File: src/rtl/hazard_forward_unit.sv
// Load-use stall detection and EX operand-forward selection for a 5-stage pipeline.
// Tracks the EX/MEM/WB producer records and registers forward selects with the EX advance.
module hazard_forward_unit #(
    parameter int REGW = 3
) (
    input  logic            clk,
    input  logic            rst,
    input  logic            id_valid,
    input  logic [REGW-1:0] id_src1,
    input  logic [REGW-1:0] id_src2,
    input  logic            id_use1,
    input  logic            id_use2,
    input  logic [REGW-1:0] id_dst,
    input  logic            id_wb,
    input  logic            id_mem_read,
    output logic            stall,
    output logic [1:0]      fwd_a,
    output logic [1:0]      fwd_b,
    output logic [7:0]      stall_count
);

    typedef struct packed {
        logic            valid;
        logic [REGW-1:0] dst;
        logic            wb;
        logic            mem_read;
    } stage_t;

    localparam logic [1:0] FWD_RF  = 2'd0;
    localparam logic [1:0] FWD_MEM = 2'd1;
    localparam logic [1:0] FWD_WB  = 2'd2;

    stage_t     ex_q, ex_d, mem_q, wb_q;
    logic       live1, live2;
    logic       ex_hit1, ex_hit2, mem_hit1, mem_hit2;
    logic [1:0] fwd_a_q, fwd_a_d, fwd_b_q, fwd_b_d;
    logic [7:0] cnt_q, cnt_d;

    // Youngest producer wins; a load still in EX never forwards (it stalls instead).
    function automatic logic [1:0] fwd_sel(input logic live, input logic ex_hit,
                                           input logic ex_load, input logic mem_hit);
        if (live && ex_hit && !ex_load) begin
            return FWD_MEM;
        end else if (live && mem_hit) begin
            return FWD_WB;
        end
        return FWD_RF;
    endfunction

    always_comb begin
        live1    = id_valid & id_use1;
        live2    = id_valid & id_use2;
        ex_hit1  = ex_q.valid  & ex_q.wb  & (ex_q.dst  == id_src1);
        ex_hit2  = ex_q.valid  & ex_q.wb  & (ex_q.dst  == id_src2);
        mem_hit1 = mem_q.valid & mem_q.wb & (mem_q.dst == id_src1);
        mem_hit2 = mem_q.valid & mem_q.wb & (mem_q.dst == id_src2);

        stall = ex_q.mem_read & ((live1 & ex_hit1) | (live2 & ex_hit2));

        ex_d    = '0;
        fwd_a_d = FWD_RF;
        fwd_b_d = FWD_RF;
        if (!stall) begin
            if (id_valid) begin
                ex_d = '{valid: 1'b1, dst: id_dst, wb: id_wb, mem_read: id_mem_read};
            end
            fwd_a_d = fwd_sel(live1, ex_hit1, ex_q.mem_read, mem_hit1);
            fwd_b_d = fwd_sel(live2, ex_hit2, ex_q.mem_read, mem_hit2);
        end

        cnt_d = cnt_q;
        if (stall && (cnt_q != 8'hFF)) begin
            cnt_d = cnt_q + 8'd1;
        end
    end

    always_ff @(posedge clk) begin
        if (rst) begin
            ex_q    <= '0;
            mem_q   <= '0;
            wb_q    <= '0;
            fwd_a_q <= FWD_RF;
            fwd_b_q <= FWD_RF;
            cnt_q   <= '0;
        end else begin
            ex_q    <= ex_d;
            mem_q   <= ex_q;
            wb_q    <= mem_q;
            fwd_a_q <= fwd_a_d;
            fwd_b_q <= fwd_b_d;
            cnt_q   <= cnt_d;
        end
    end

    assign fwd_a       = fwd_a_q;
    assign fwd_b       = fwd_b_q;
    assign stall_count = cnt_q;

    // WB is retained for pipeline bookkeeping; it must always trail MEM by one cycle.
    wb_follows_mem: assert property (@(posedge clk) disable iff (rst)
        !$past(rst) |-> (wb_q == $past(mem_q)));

endmodule

File: config.mk
export PLATFORM = asap7
export DESIGN_NAME = hazard_forward_unit
export DESIGN_NICKNAME = d
export VERILOG_FILES = /design/src/rtl/hazard_forward_unit.sv
export SDC_FILE = /design/constraint.sdc
export NUM_CORES = 1
export LEC_CHECK = 0
export BUFFER_PORTS_ARGS = -buffer_cell BUFx2_ASAP7_75t_R
export CAP_MARGIN = 20
export CORE_MARGIN = 1
export CORE_UTILIZATION = 35
export CORNER = WC
export CTS_BUF_LIST = BUFx16f_ASAP7_75t_R
export DETAILED_ROUTE_END_ITERATION = 8
export PLACE_DENSITY = 0.63
export SYNTH_ARGS = -nofsm -noshare
export SYNTH_HDL_FRONTEND = slang
export SYNTH_SLANG_ARGS = --single-unit
File: constraint.sdc
# times in ps, capacitances in fF
create_clock -name clk -period 645 [get_ports clk]
set_input_delay 32.25 -clock clk [delete_from_list [all_inputs] [get_ports clk]]
set_output_delay 32.25 -clock clk [all_outputs]
set_load 2 [all_outputs]
==> results by group, run 1 <==
Final layout
  – Layout cell share with drive strength beyond 1: 0.464
  – # diodes: 0
  – Layout Nets: roughly 160
  – Layout area overhead: 27.1%
  – Fin area: 19.5 um^2

Clocking
  – CTS Buffer Depth: 2
  – CTS tree: built
  – Post-CTS setup buffers: 0
  – Worst-skew pair later-pin latency: roughly 51 ps
  – CTS resizes: 0
  – Root Driver: BUFx16f
  – Clock transition at the registers of the reported paths: between 15 and 20 ps
  – H-tree depth: 1
  – TritonCTS Buffers: 3
  – Hold_buf cts: 0
  – CTS Sinks: 23

Route
  – Total iterations of the first detailed-routing run: 2
  – ANT nets after route: 0
  – Routed len/inst: 1.34 um
  – Initial drt markers: 31
  – Final wirelength: ~250 um
  – Post-route DRC: 0
  – Vias per cell: 5.33
  – Vias: 992

Power and ir drop
  – Worst IR drop on VDD: about 1700 uV
  – Pint: slightly above 0.07 mW
  – Clk pwr share: 0.533
  – Leak pwr: between 200 and 250 nW
  – Register share of total power: 0.405
  – Logic pwr share: 0.062
  – Power Dens Cells: between 4000 and 5000 nW/um^2
  – Net Sw Frac: 0.172
  – Sw Pwr: around 0.015 mW

Yosys
  – Synth Cell Area: approximately 15 um^2
  – Yosys warning count: 1
  – Post-synth top area cell: DFFHQNx1
  – Most instantiated cells after synthesis: DFFHQNx1 (23), INVx1 (17), XOR2x2 (12)
  – Yosys cell types: 25
  – Post-synth top flop: DFFHQNx1
  – Yosys top cell area share: 0.437
  – Most common cell in the netlist: DFFHQNx1
  – Gate Count Post-Synth: around 110
  – Register area share after synthesis: 0.437
  – Ranking of synthesized cells by area: DFFHQNx1 (44%), XOR2x2 (13%), NOR2x1 (6.3%), INVx1 (4.8%), AND2x2 (4.6%)
  – Syn nets: 128
  – #FFs+latches synth: 23
  – Async SR Flop Fraction: 0
  – Avg Inst Size Synth: 0.137 um^2

Worst setup path
  – Crit Path Max Fanout: 11
  – Setup CP Type: reg2reg
  – Reg2reg start: ex_q[4]
  – Setup crit start: ex_q[4]
  – Worst Setup EP: stall_count[5]
  – FF-to-FF End: stall_count[5]
  – Worst EP required: approximately 680 ps
  – Reg2Reg Depth: 5
  – CP Launch Type: flop
  – Crit path DAT: roughly 460 ps
  – FF-to-FF setup slack: between 200 and 250 ps
  – Crit path capture type: flop

Floorplanning
  – Initial Utilization: 0.360
  – I/O Pins: 29
  – Die height: 8.62 um
  – Core area: 42.7 um^2
  – Die area: 74.4 um^2
  – Die X-Extent: 8.62 um
  – Row Count: 24

STA
  – Setup TNS: 0 ps
  – FMAX: around 2300 MHz
  – Final Hold Fails: 0
  – Fin worst setup slack: roughly 210 ps
  – Fin. max-slew vios: 0
  – Final setup fails: 0
  – Min cycle time layout: around 430 ps
  – Unrepaired setup endpoints after global routing: false
  – Relative slew slack: 0.675
  – Least-Margin Pin Slew: between 100 and 150 ps
  – Clock Skew: between 2 and 3 ps
  – Final worst-path cycle share: 0.671

Placed design
  – PortBufs: 28
  – Post-place setup slack: between 200 and 250 ps
  – HPWL after DPL: 200 um
  – RD Place Congestion: approximately 0.48
  – Dpl cell area: about 18 um^2

Global routing
  – Largest net degree at the start of global routing: 15
  – Vias in the first global route: 990
  – Global-route wire length before repair: 405 um
  – Total track usage: 0.0427
  – Grt ovf: 0

Worst hold path
  – Hold Path Origin: id_dst[2]
  – Worst hold path type: in2reg
  – Worst hold path depth: 2

Run
  – Max Cap Violations: 0

Run status
  – Status: completed
layer usage:
| metal | track usage | vias to the layer above | wire, um |
|---|---|---|---|
| M1 | - | 415 | - |
| M2 | 0.0831 | 505 | 96 |
| M3 | 0.0843 | 50 | 121 |
| M4 | 0.0120 | 22 | 11 |
| M5 | 0.0296 | 0 | 21 |
| M6 | 0 | 0 | 0 |
| M7 | 0 | - | 0 |
power groups by stage:
stage	Clock [mW]	Sequential (mW)	Combinational, mW
final	0.0457	0.0347	0.00535
after global routing	0.0471	0.0347	0.00556
after CTS	0.0462	0.0347	0.00536
after detailed placement	0	0.0356	0.00534
after global placement	0	0.0355	0.00527
after floorplan	0	0.0355	0.00373
worst max-delay path, stage by stage, from the launching register on:
cell      delay, ps
DFFHQNx1         96
XOR2x2           59
AND5x1           82
OA211x2          86
AND4x2           61
AO21x1           26
placed cells by master (no fill, tap or decap):
cell and count:
AND4x1 2, AO32x1 1, DFFHQNx1 23, AO21x1 6, NAND2x2 1, AOI211x1 2
NAND2x1 3, OR5x1 1, BUFx2 28, OA211x2 3, XOR2x2 12, AND3x2 4
AND2x2 8, OA21x2 2, INVx1 17, NOR2x1 11, AOI21x1 1, OR4x1 2
AND3x1 3, AND5x1 2, AND4x2 1, OR5x2 1, BUFx16f 4
final cells by class:
type                            count  area (um^2)
Tap cell                           48         1.40
Sequential cell                    23         6.71
Timing Repair Buffer               28         2.04
Inverter                           17        0.744
Fill cell                         202         23.2
Clock buffer                        4         1.28
Multi-Input combinational cell     66         7.33
per-stage QoR:
stage,instances,power (mW),hold slack (ps),utilization
finish,186,0.0858,13.1,0.457
global route,186,0.0874,12.1,0.457
CTS,186,0.0863,12.9,0.457
detailed placement,182,0.0409,69.2,0.427
global placement,182,0.0408,69.0,0.427
floorplan,112,0.0392,43.2,-
flip-flops by register name (all words and copies together), names as in the netlist:
signal	count
fwd_b	2
ex_q	6
fwd_a	2
stall_count	8
mem_q	5
cells by family after synthesis:
group	synth area share
xor gates and xnor gates	0.125
AOI/OAI and AO/OA	0.108
buffers and inverters	0.0855
and+or+nand+nor	0.244
DFF	0.437
worst min-delay path by stage:
| stage | slack (ps) | endpoint |
|---|---|---|
| after CTS | 13 | ex_q[4] |
| after global placement | 69 | ex_q[1] |
| after detailed placement | 69 | ex_q[0] |
| final | 13 | ex_q[4] |
| after floorplan | 43 | ex_q[0] |
| after global routing | 12 | ex_q[4] |
(Power assumes the default switching activity.)
==> run 2, diff against run 1 <==
clock period = 430 ps   (was 645 ps; I/O delays follow)
==> run 2 against run 1 <==
Compared with the run above:
- sequential cell count unchanged
- non-clock buffer count up 6
- hold slack got worse by 10 ps
- combinational power is 51% higher
- worst setup slack got worse by 200 ps
- largest cell class unchanged
- critical path type is now reg2out
- clock skew shrank 0.87 ps
- via count down 0.91%
- register-to-register slack worse by 180 ps
- power grew 50%
==> results by group, run 2 (synthesized netlist as in run 1, its figures left out) <==
Floorplanning
  – Die X-Extent: 8.62 um
  – I/O Pins: 29
  – Row Count: 24
  – Die area: roughly 74 um^2
  – Die height: about 8.6 um
  – Core area: around 43 um^2
  – Initial Utilization: 0.360

Global routing
  – Global-route wire length before repair: 421 um
  – Vias in the first global route: 987
  – Grt ovf: 0
  – Total track usage: 0.0453
  – Largest net degree at the start of global routing: 15

Final layout
  – FF/Latch Area: 6.71 um^2
  – # diodes: 0
  – Layout cell share with drive strength beyond 1: 0.486
  – Layout Nets: approximately 160
  – Utilization after layout: 0.467
  – Finished Layout Cells: approximately 190
  – Max FFs per register: 8
  – Layout area overhead: 29.9%
  – Most frequent cells in the layout: BUFx2 (34), DFFHQNx1 (23), INVx1 (17), XOR2x2 (12), NOR2x1 (11)
  – Fillers: between 200 and 250
  – Multi-input gate area: 7.33 um^2
  – Most common cell after layout, fill and taps aside: BUFx2

Run
  – Max Cap Violations: 0

Route
  – Final wirelength: ~270 um
  – ANT nets after route: 0
  – Total iterations of the first detailed-routing run: 2
  – M4 wire length: about 11 um
  – Vias: around 980
  – Post-route DRC: 0
  – Initial drt markers: 13
  – Routed len/inst: approximately 1.4 um
  – M3 routed WL: 132 um
  – Vias per cell: between 5 and 6
  – Wire length on M2: between 90 and 100 um
  – Top Metal Used: M5

Power and ir drop
  – Clk pwr share: 0.535
  – Pint: 0.106 mW
  – Logic pwr share: 0.063
  – Net Sw Frac: 0.175
  – Sw Pwr: around 0.023 mW
  – Worst IR drop on VDD: ~2600 uV
  – Power Dens Cells: around 6500 nW/um^2
  – Register share of total power: 0.403
  – Leak pwr: 249 nW

Placed design
  – Post-place setup slack: between 15 and 20 ps
  – RD Place Congestion: approximately 0.5
  – DP Cell Count: around 190
  – HPWL after DPL: between 200 and 250 um
  – PortBufs: 28

Clocking
  – Worst-skew pair later-pin latency: 51 ps
  – CTS Sinks: 23
  – CTS tree: built
  – TritonCTS Buffers: 3
  – H-tree depth: 1
  – Clock transition at the registers of the reported paths: ~16 ps
  – Hold_buf cts: 0
  – CTS Buffer Depth: 2
  – Root Driver: BUFx16f

STA
  – Setup TNS: 0 ps
  – Final setup fails: 0
  – Hold WS: roughly 3.0 ps
  – Fin worst setup slack: between 15 and 20 ps
  – Final worst-path cycle share: 0.962
  – Fin. max-slew vios: 0
  – Final Hold Fails: 0
  – Min cycle time layout: roughly 410 ps
  – Least-Margin Pin Slew: 105 ps
  – Clock Skew: approximately 1.9 ps
  – FMAX: roughly 2400 MHz
  – Unrepaired setup endpoints after global routing: false
  – Relative slew slack: 0.672

Worst setup path
  – Worst EP required: between 400 and 500 ps
  – Setup CP Type: reg2out
  – Crit Path Max Fanout: 4
  – Crit path capture type: output port
  – CP Launch Type: flop
  – Crit path DAT: roughly 390 ps

Worst hold path
  – Worst hold path type: in2reg

Run status
  – Status: completed
## run 2: changes by cell type in the layout (fill, tap and decap cells not counted), sizes merged
cell / previous run / this run
BUF: 32 / 38
## run 2: metrics by stage
stage / instance area [um^2] / total power [mW]
2_1_floorplan: 15.4 / 0.0587
3_3_place_gp: 18.6 / 0.0611
3_5_place_dp: 18.6 / 0.0612
4_1_cts: 19.9 / 0.130
5_1_grt: 19.9 / 0.131
6_report: 19.9 / 0.129
## run 2: final timing paths
check / from / end / slack (ps) / depth (start not counted)
worst max-delay path: ex_q[4] / stall / 16 / 5
worst min-delay path: id_wb / ex_q[1] / 3 / 2
worst max register to register: ex_q[4] / stall_count[1] / 28 / 5
worst min register to register: ex_q[5] / mem_q[5] / 82 / 1
## run 2: layer usage
metal / track usage / up-vias
M3: 0.0906 / 37
M1: - / 427
M5: 0.0353 / 0
M4: 0.0125 / 24
M7: 0 / -
M6: 0 / 0
M2: 0.0837 / 495
## run 2: timing repair
action                                  4_1_cts  5_1_grt
endpoints found under the setup margin        0        1
setup buffers                                 0        1
resized for setup                             0        0
## run 2: layout make-up
type / count / share of cell area
Multi-Input combinational cell: 66 / 0.368
Sequential cell: 23 / 0.336
Timing Repair Buffer: 34 / 0.124
Tap cell: 48 / 0.0702
Clock buffer: 4 / 0.0643
Inverter: 17 / 0.0373
## run 2: worst max-delay path, stage by stage, from the launching register on
cell	delay [ps]
DFFHQNx1	94
XOR2x2	60
AND5x1	66
BUFx2	42
OA21x2	43
BUFx2	35
## run 2: power by group through the flow
| stage | Combinational [mW] | Clock, mW | Sequential (mW) |
|---|---|---|---|
| 2_1_floorplan | 0.00553 | 0 | 0.0532 |
| 3_3_place_gp | 0.00783 | 0 | 0.0533 |
| 3_5_place_dp | 0.00795 | 0 | 0.0533 |
| 4_1_cts | 0.00798 | 0.0696 | 0.0520 |
| 5_1_grt | 0.00845 | 0.0710 | 0.0519 |
| 6_report | 0.00809 | 0.0690 | 0.0520 |
==> run 3, diff against run 2 <==
CORE_ASPECT_RATIO = 1.5   (was default)
PLACE_DENSITY = default   (was 0.63)
==> run 3 against run 2 <==
Compared with the run above:
- final cell count is 4.2% higher
- worst setup slack better by 1.2 ps
- sequential share of layout area is 0.24 points lower
- register-to-register slack worse by 6 ps
- first-iteration DRC count is 69% higher
- clock skew is 0.18 ps higher
- fmax is 0.30% higher
- critical path type unchanged
- sequential power hardly changed
- non-clock buffer count is 2 lower
- combinational power is 2% lower
- largest cell class unchanged
- final area is 0.73% higher
- via count is 1.6% higher
==> results by group, run 3 (synthesized netlist as in run 1, its figures left out) <==
Run status
  – Status: completed

Worst setup path
  – Crit path capture type: output port
  – CP Launch Type: flop
  – Reg2reg start: stall_count[1]
  – Most frequent cell on the critical path: BUFx2
  – CP Cell Sequence: XOR2x2, AND5x1, BUFx2, OA21x2, BUFx2
  – Reg2Reg Depth: 5
  – Setup CP Type: reg2out
  – Worst path max stage delay: ~96 ps
  – Worst EP required: 409 ps
  – FF-to-FF End: stall_count[4]
  – Top delay family on crit path: flip-flops
  – CP max-delay cell: DFFHQNx1
  – FF-to-FF setup slack: ~22 ps
  – WP buf/inv: 2
  – Crit Path Max Fanout: 4
  – Crit path DAT: 391 ps

Power and ir drop
  – Worst IR drop on VDD: between 3000 and 4000 uV
  – Leak pwr: ~250 nW
  – Power Dens Cells: between 6000 and 7000 nW/um^2
  – Overall power: between 0.1 and 0.15 mW

Route
  – Routed len/inst: about 1.3 um
  – Final wirelength: about 260 um
  – Total iterations of the first detailed-routing run: 3
  – Vias: approximately 1000
  – Vias per cell: 5.00
  – Post-route DRC: 0
  – Initial drt markers: 22
  – ANT nets after route: 0

STA
  – Final Hold Fails: 0
  – Unrepaired setup endpoints after global routing: false
  – Clock Skew: slightly above 2 ps
  – Min cycle time layout: approximately 410 ps
  – Final setup fails: 0
  – Relative slew slack: 0.679
  – Fin. max-slew vios: 0
  – Least-Margin Pin Slew: between 100 and 150 ps
  – Final worst-path cycle share: 0.959
  – FMAX: ~2400 MHz
  – Fin worst setup slack: between 15 and 20 ps
  – Setup TNS: 0 ps

Worst hold path
  – Hold endpoint: ex_q[2]
  – Hold Path Origin: id_dst[0]
  – Worst hold path depth: 2
  – Worst hold path type: in2reg

Placed design
  – RD Place Congestion: around 0.48
  – DP Cell Count: around 200
  – HPWL after DPL: 214 um
  – Post-place setup slack: 22.3 ps
  – PortBufs: 28

Clocking
  – CTS Sinks: 23
  – Post-CTS setup buffers: 0
  – CTS tree: built
  – Hold_buf cts: 0
  – TritonCTS Buffers: 3
  – CTS Buffer Depth: 2
  – H-tree depth: 1
  – CTS resizes: 0
  – Root Driver: BUFx16f
  – Worst-skew pair later-pin latency: around 50 ps
  – Clock transition at the registers of the reported paths: ~16 ps

Floorplanning
  – Core area: ~42 um^2
  – I/O Pins: 29
  – Initial Utilization: 0.367
  – Row Count: 29
  – Die height: 10.1 um
  – Die area: around 75 um^2
  – Die X-Extent: 7.41 um

Final layout
  – Finished Layout Cells: 200
  – FF/Latch Area: roughly 6.7 um^2
  – Multi-input gate area: ~7.3 um^2
  – Fillers: between 200 and 250
  – Max FFs per register: 8
  – Layout Nets: approximately 160
  – Most frequent cells in the layout: BUFx2 (32), DFFHQNx1 (23), INVx1 (17), XOR2x2 (12), NOR2x1 (11)
  – Most common cell after layout, fill and taps aside: BUFx2
  – Layout area overhead: 30.9%
  – Layout cell share with drive strength beyond 1: 0.479
  – Utilization after layout: 0.480
  – # diodes: 0

Global routing
  – Vias in the first global route: 1048
  – Global-route wire length before repair: roughly 430 um
  – Largest net degree at the start of global routing: 15
  – Grt ovf: 0
  – Total track usage: 0.0460

Run
  – Max Cap Violations: 0
## run 3: metal layers
layer,GRT usage,vias up,routed length [um]
M1,-,423,-
M2,0.0786,520,84
M3,0.104,35,146
M4,0.0146,21,12
M5,0.0230,0,17
M6,0,0,0
M7,0,-,0
## run 3: worst max-delay path by stage
stage | end | cells past startpoint | slack [ps] | from
3_3_place_gp | stall_count[5] | 5 | 25 | ex_q[4]
5_1_grt | stall | 5 | 9 | ex_q[2]
6_report | stall | 5 | 18 | ex_q[4]
3_5_place_dp | stall_count[4] | 5 | 22 | stall_count[1]
4_1_cts | stall | 5 | 16 | ex_q[4]
2_1_floorplan | stall_count[6] | 7 | 21 | ex_q[2]
## run 3: area by class of cell
type / count / share of cell area
clock buffers: 4 / 0.0639
flip-flops and latches: 23 / 0.334
well taps: 58 / 0.0842
multi-input cells: 66 / 0.365
inverters: 17 / 0.0370
repair buffers: 32 / 0.116
## run 3: where the power goes
part	switching (mW)	leakage, nW	internal (mW)
logic	0.00283	159	0.00493
clock network	0.0187	28.3	0.0501
registers	0.000813	59.5	0.0511
total	0.0224	247	0.106
## run 3: stage by stage
| stage | hold slack [ps] | instance area [um^2] |
|---|---|---|
| global placement | 58.3 | 18.8 |
| global route | 2.32 | 20.1 |
| finish | 3.11 | 20.1 |
| floorplan | 32.4 | 15.4 |
| CTS | 2.43 | 20.1 |
| detailed placement | 58.4 | 18.8 |
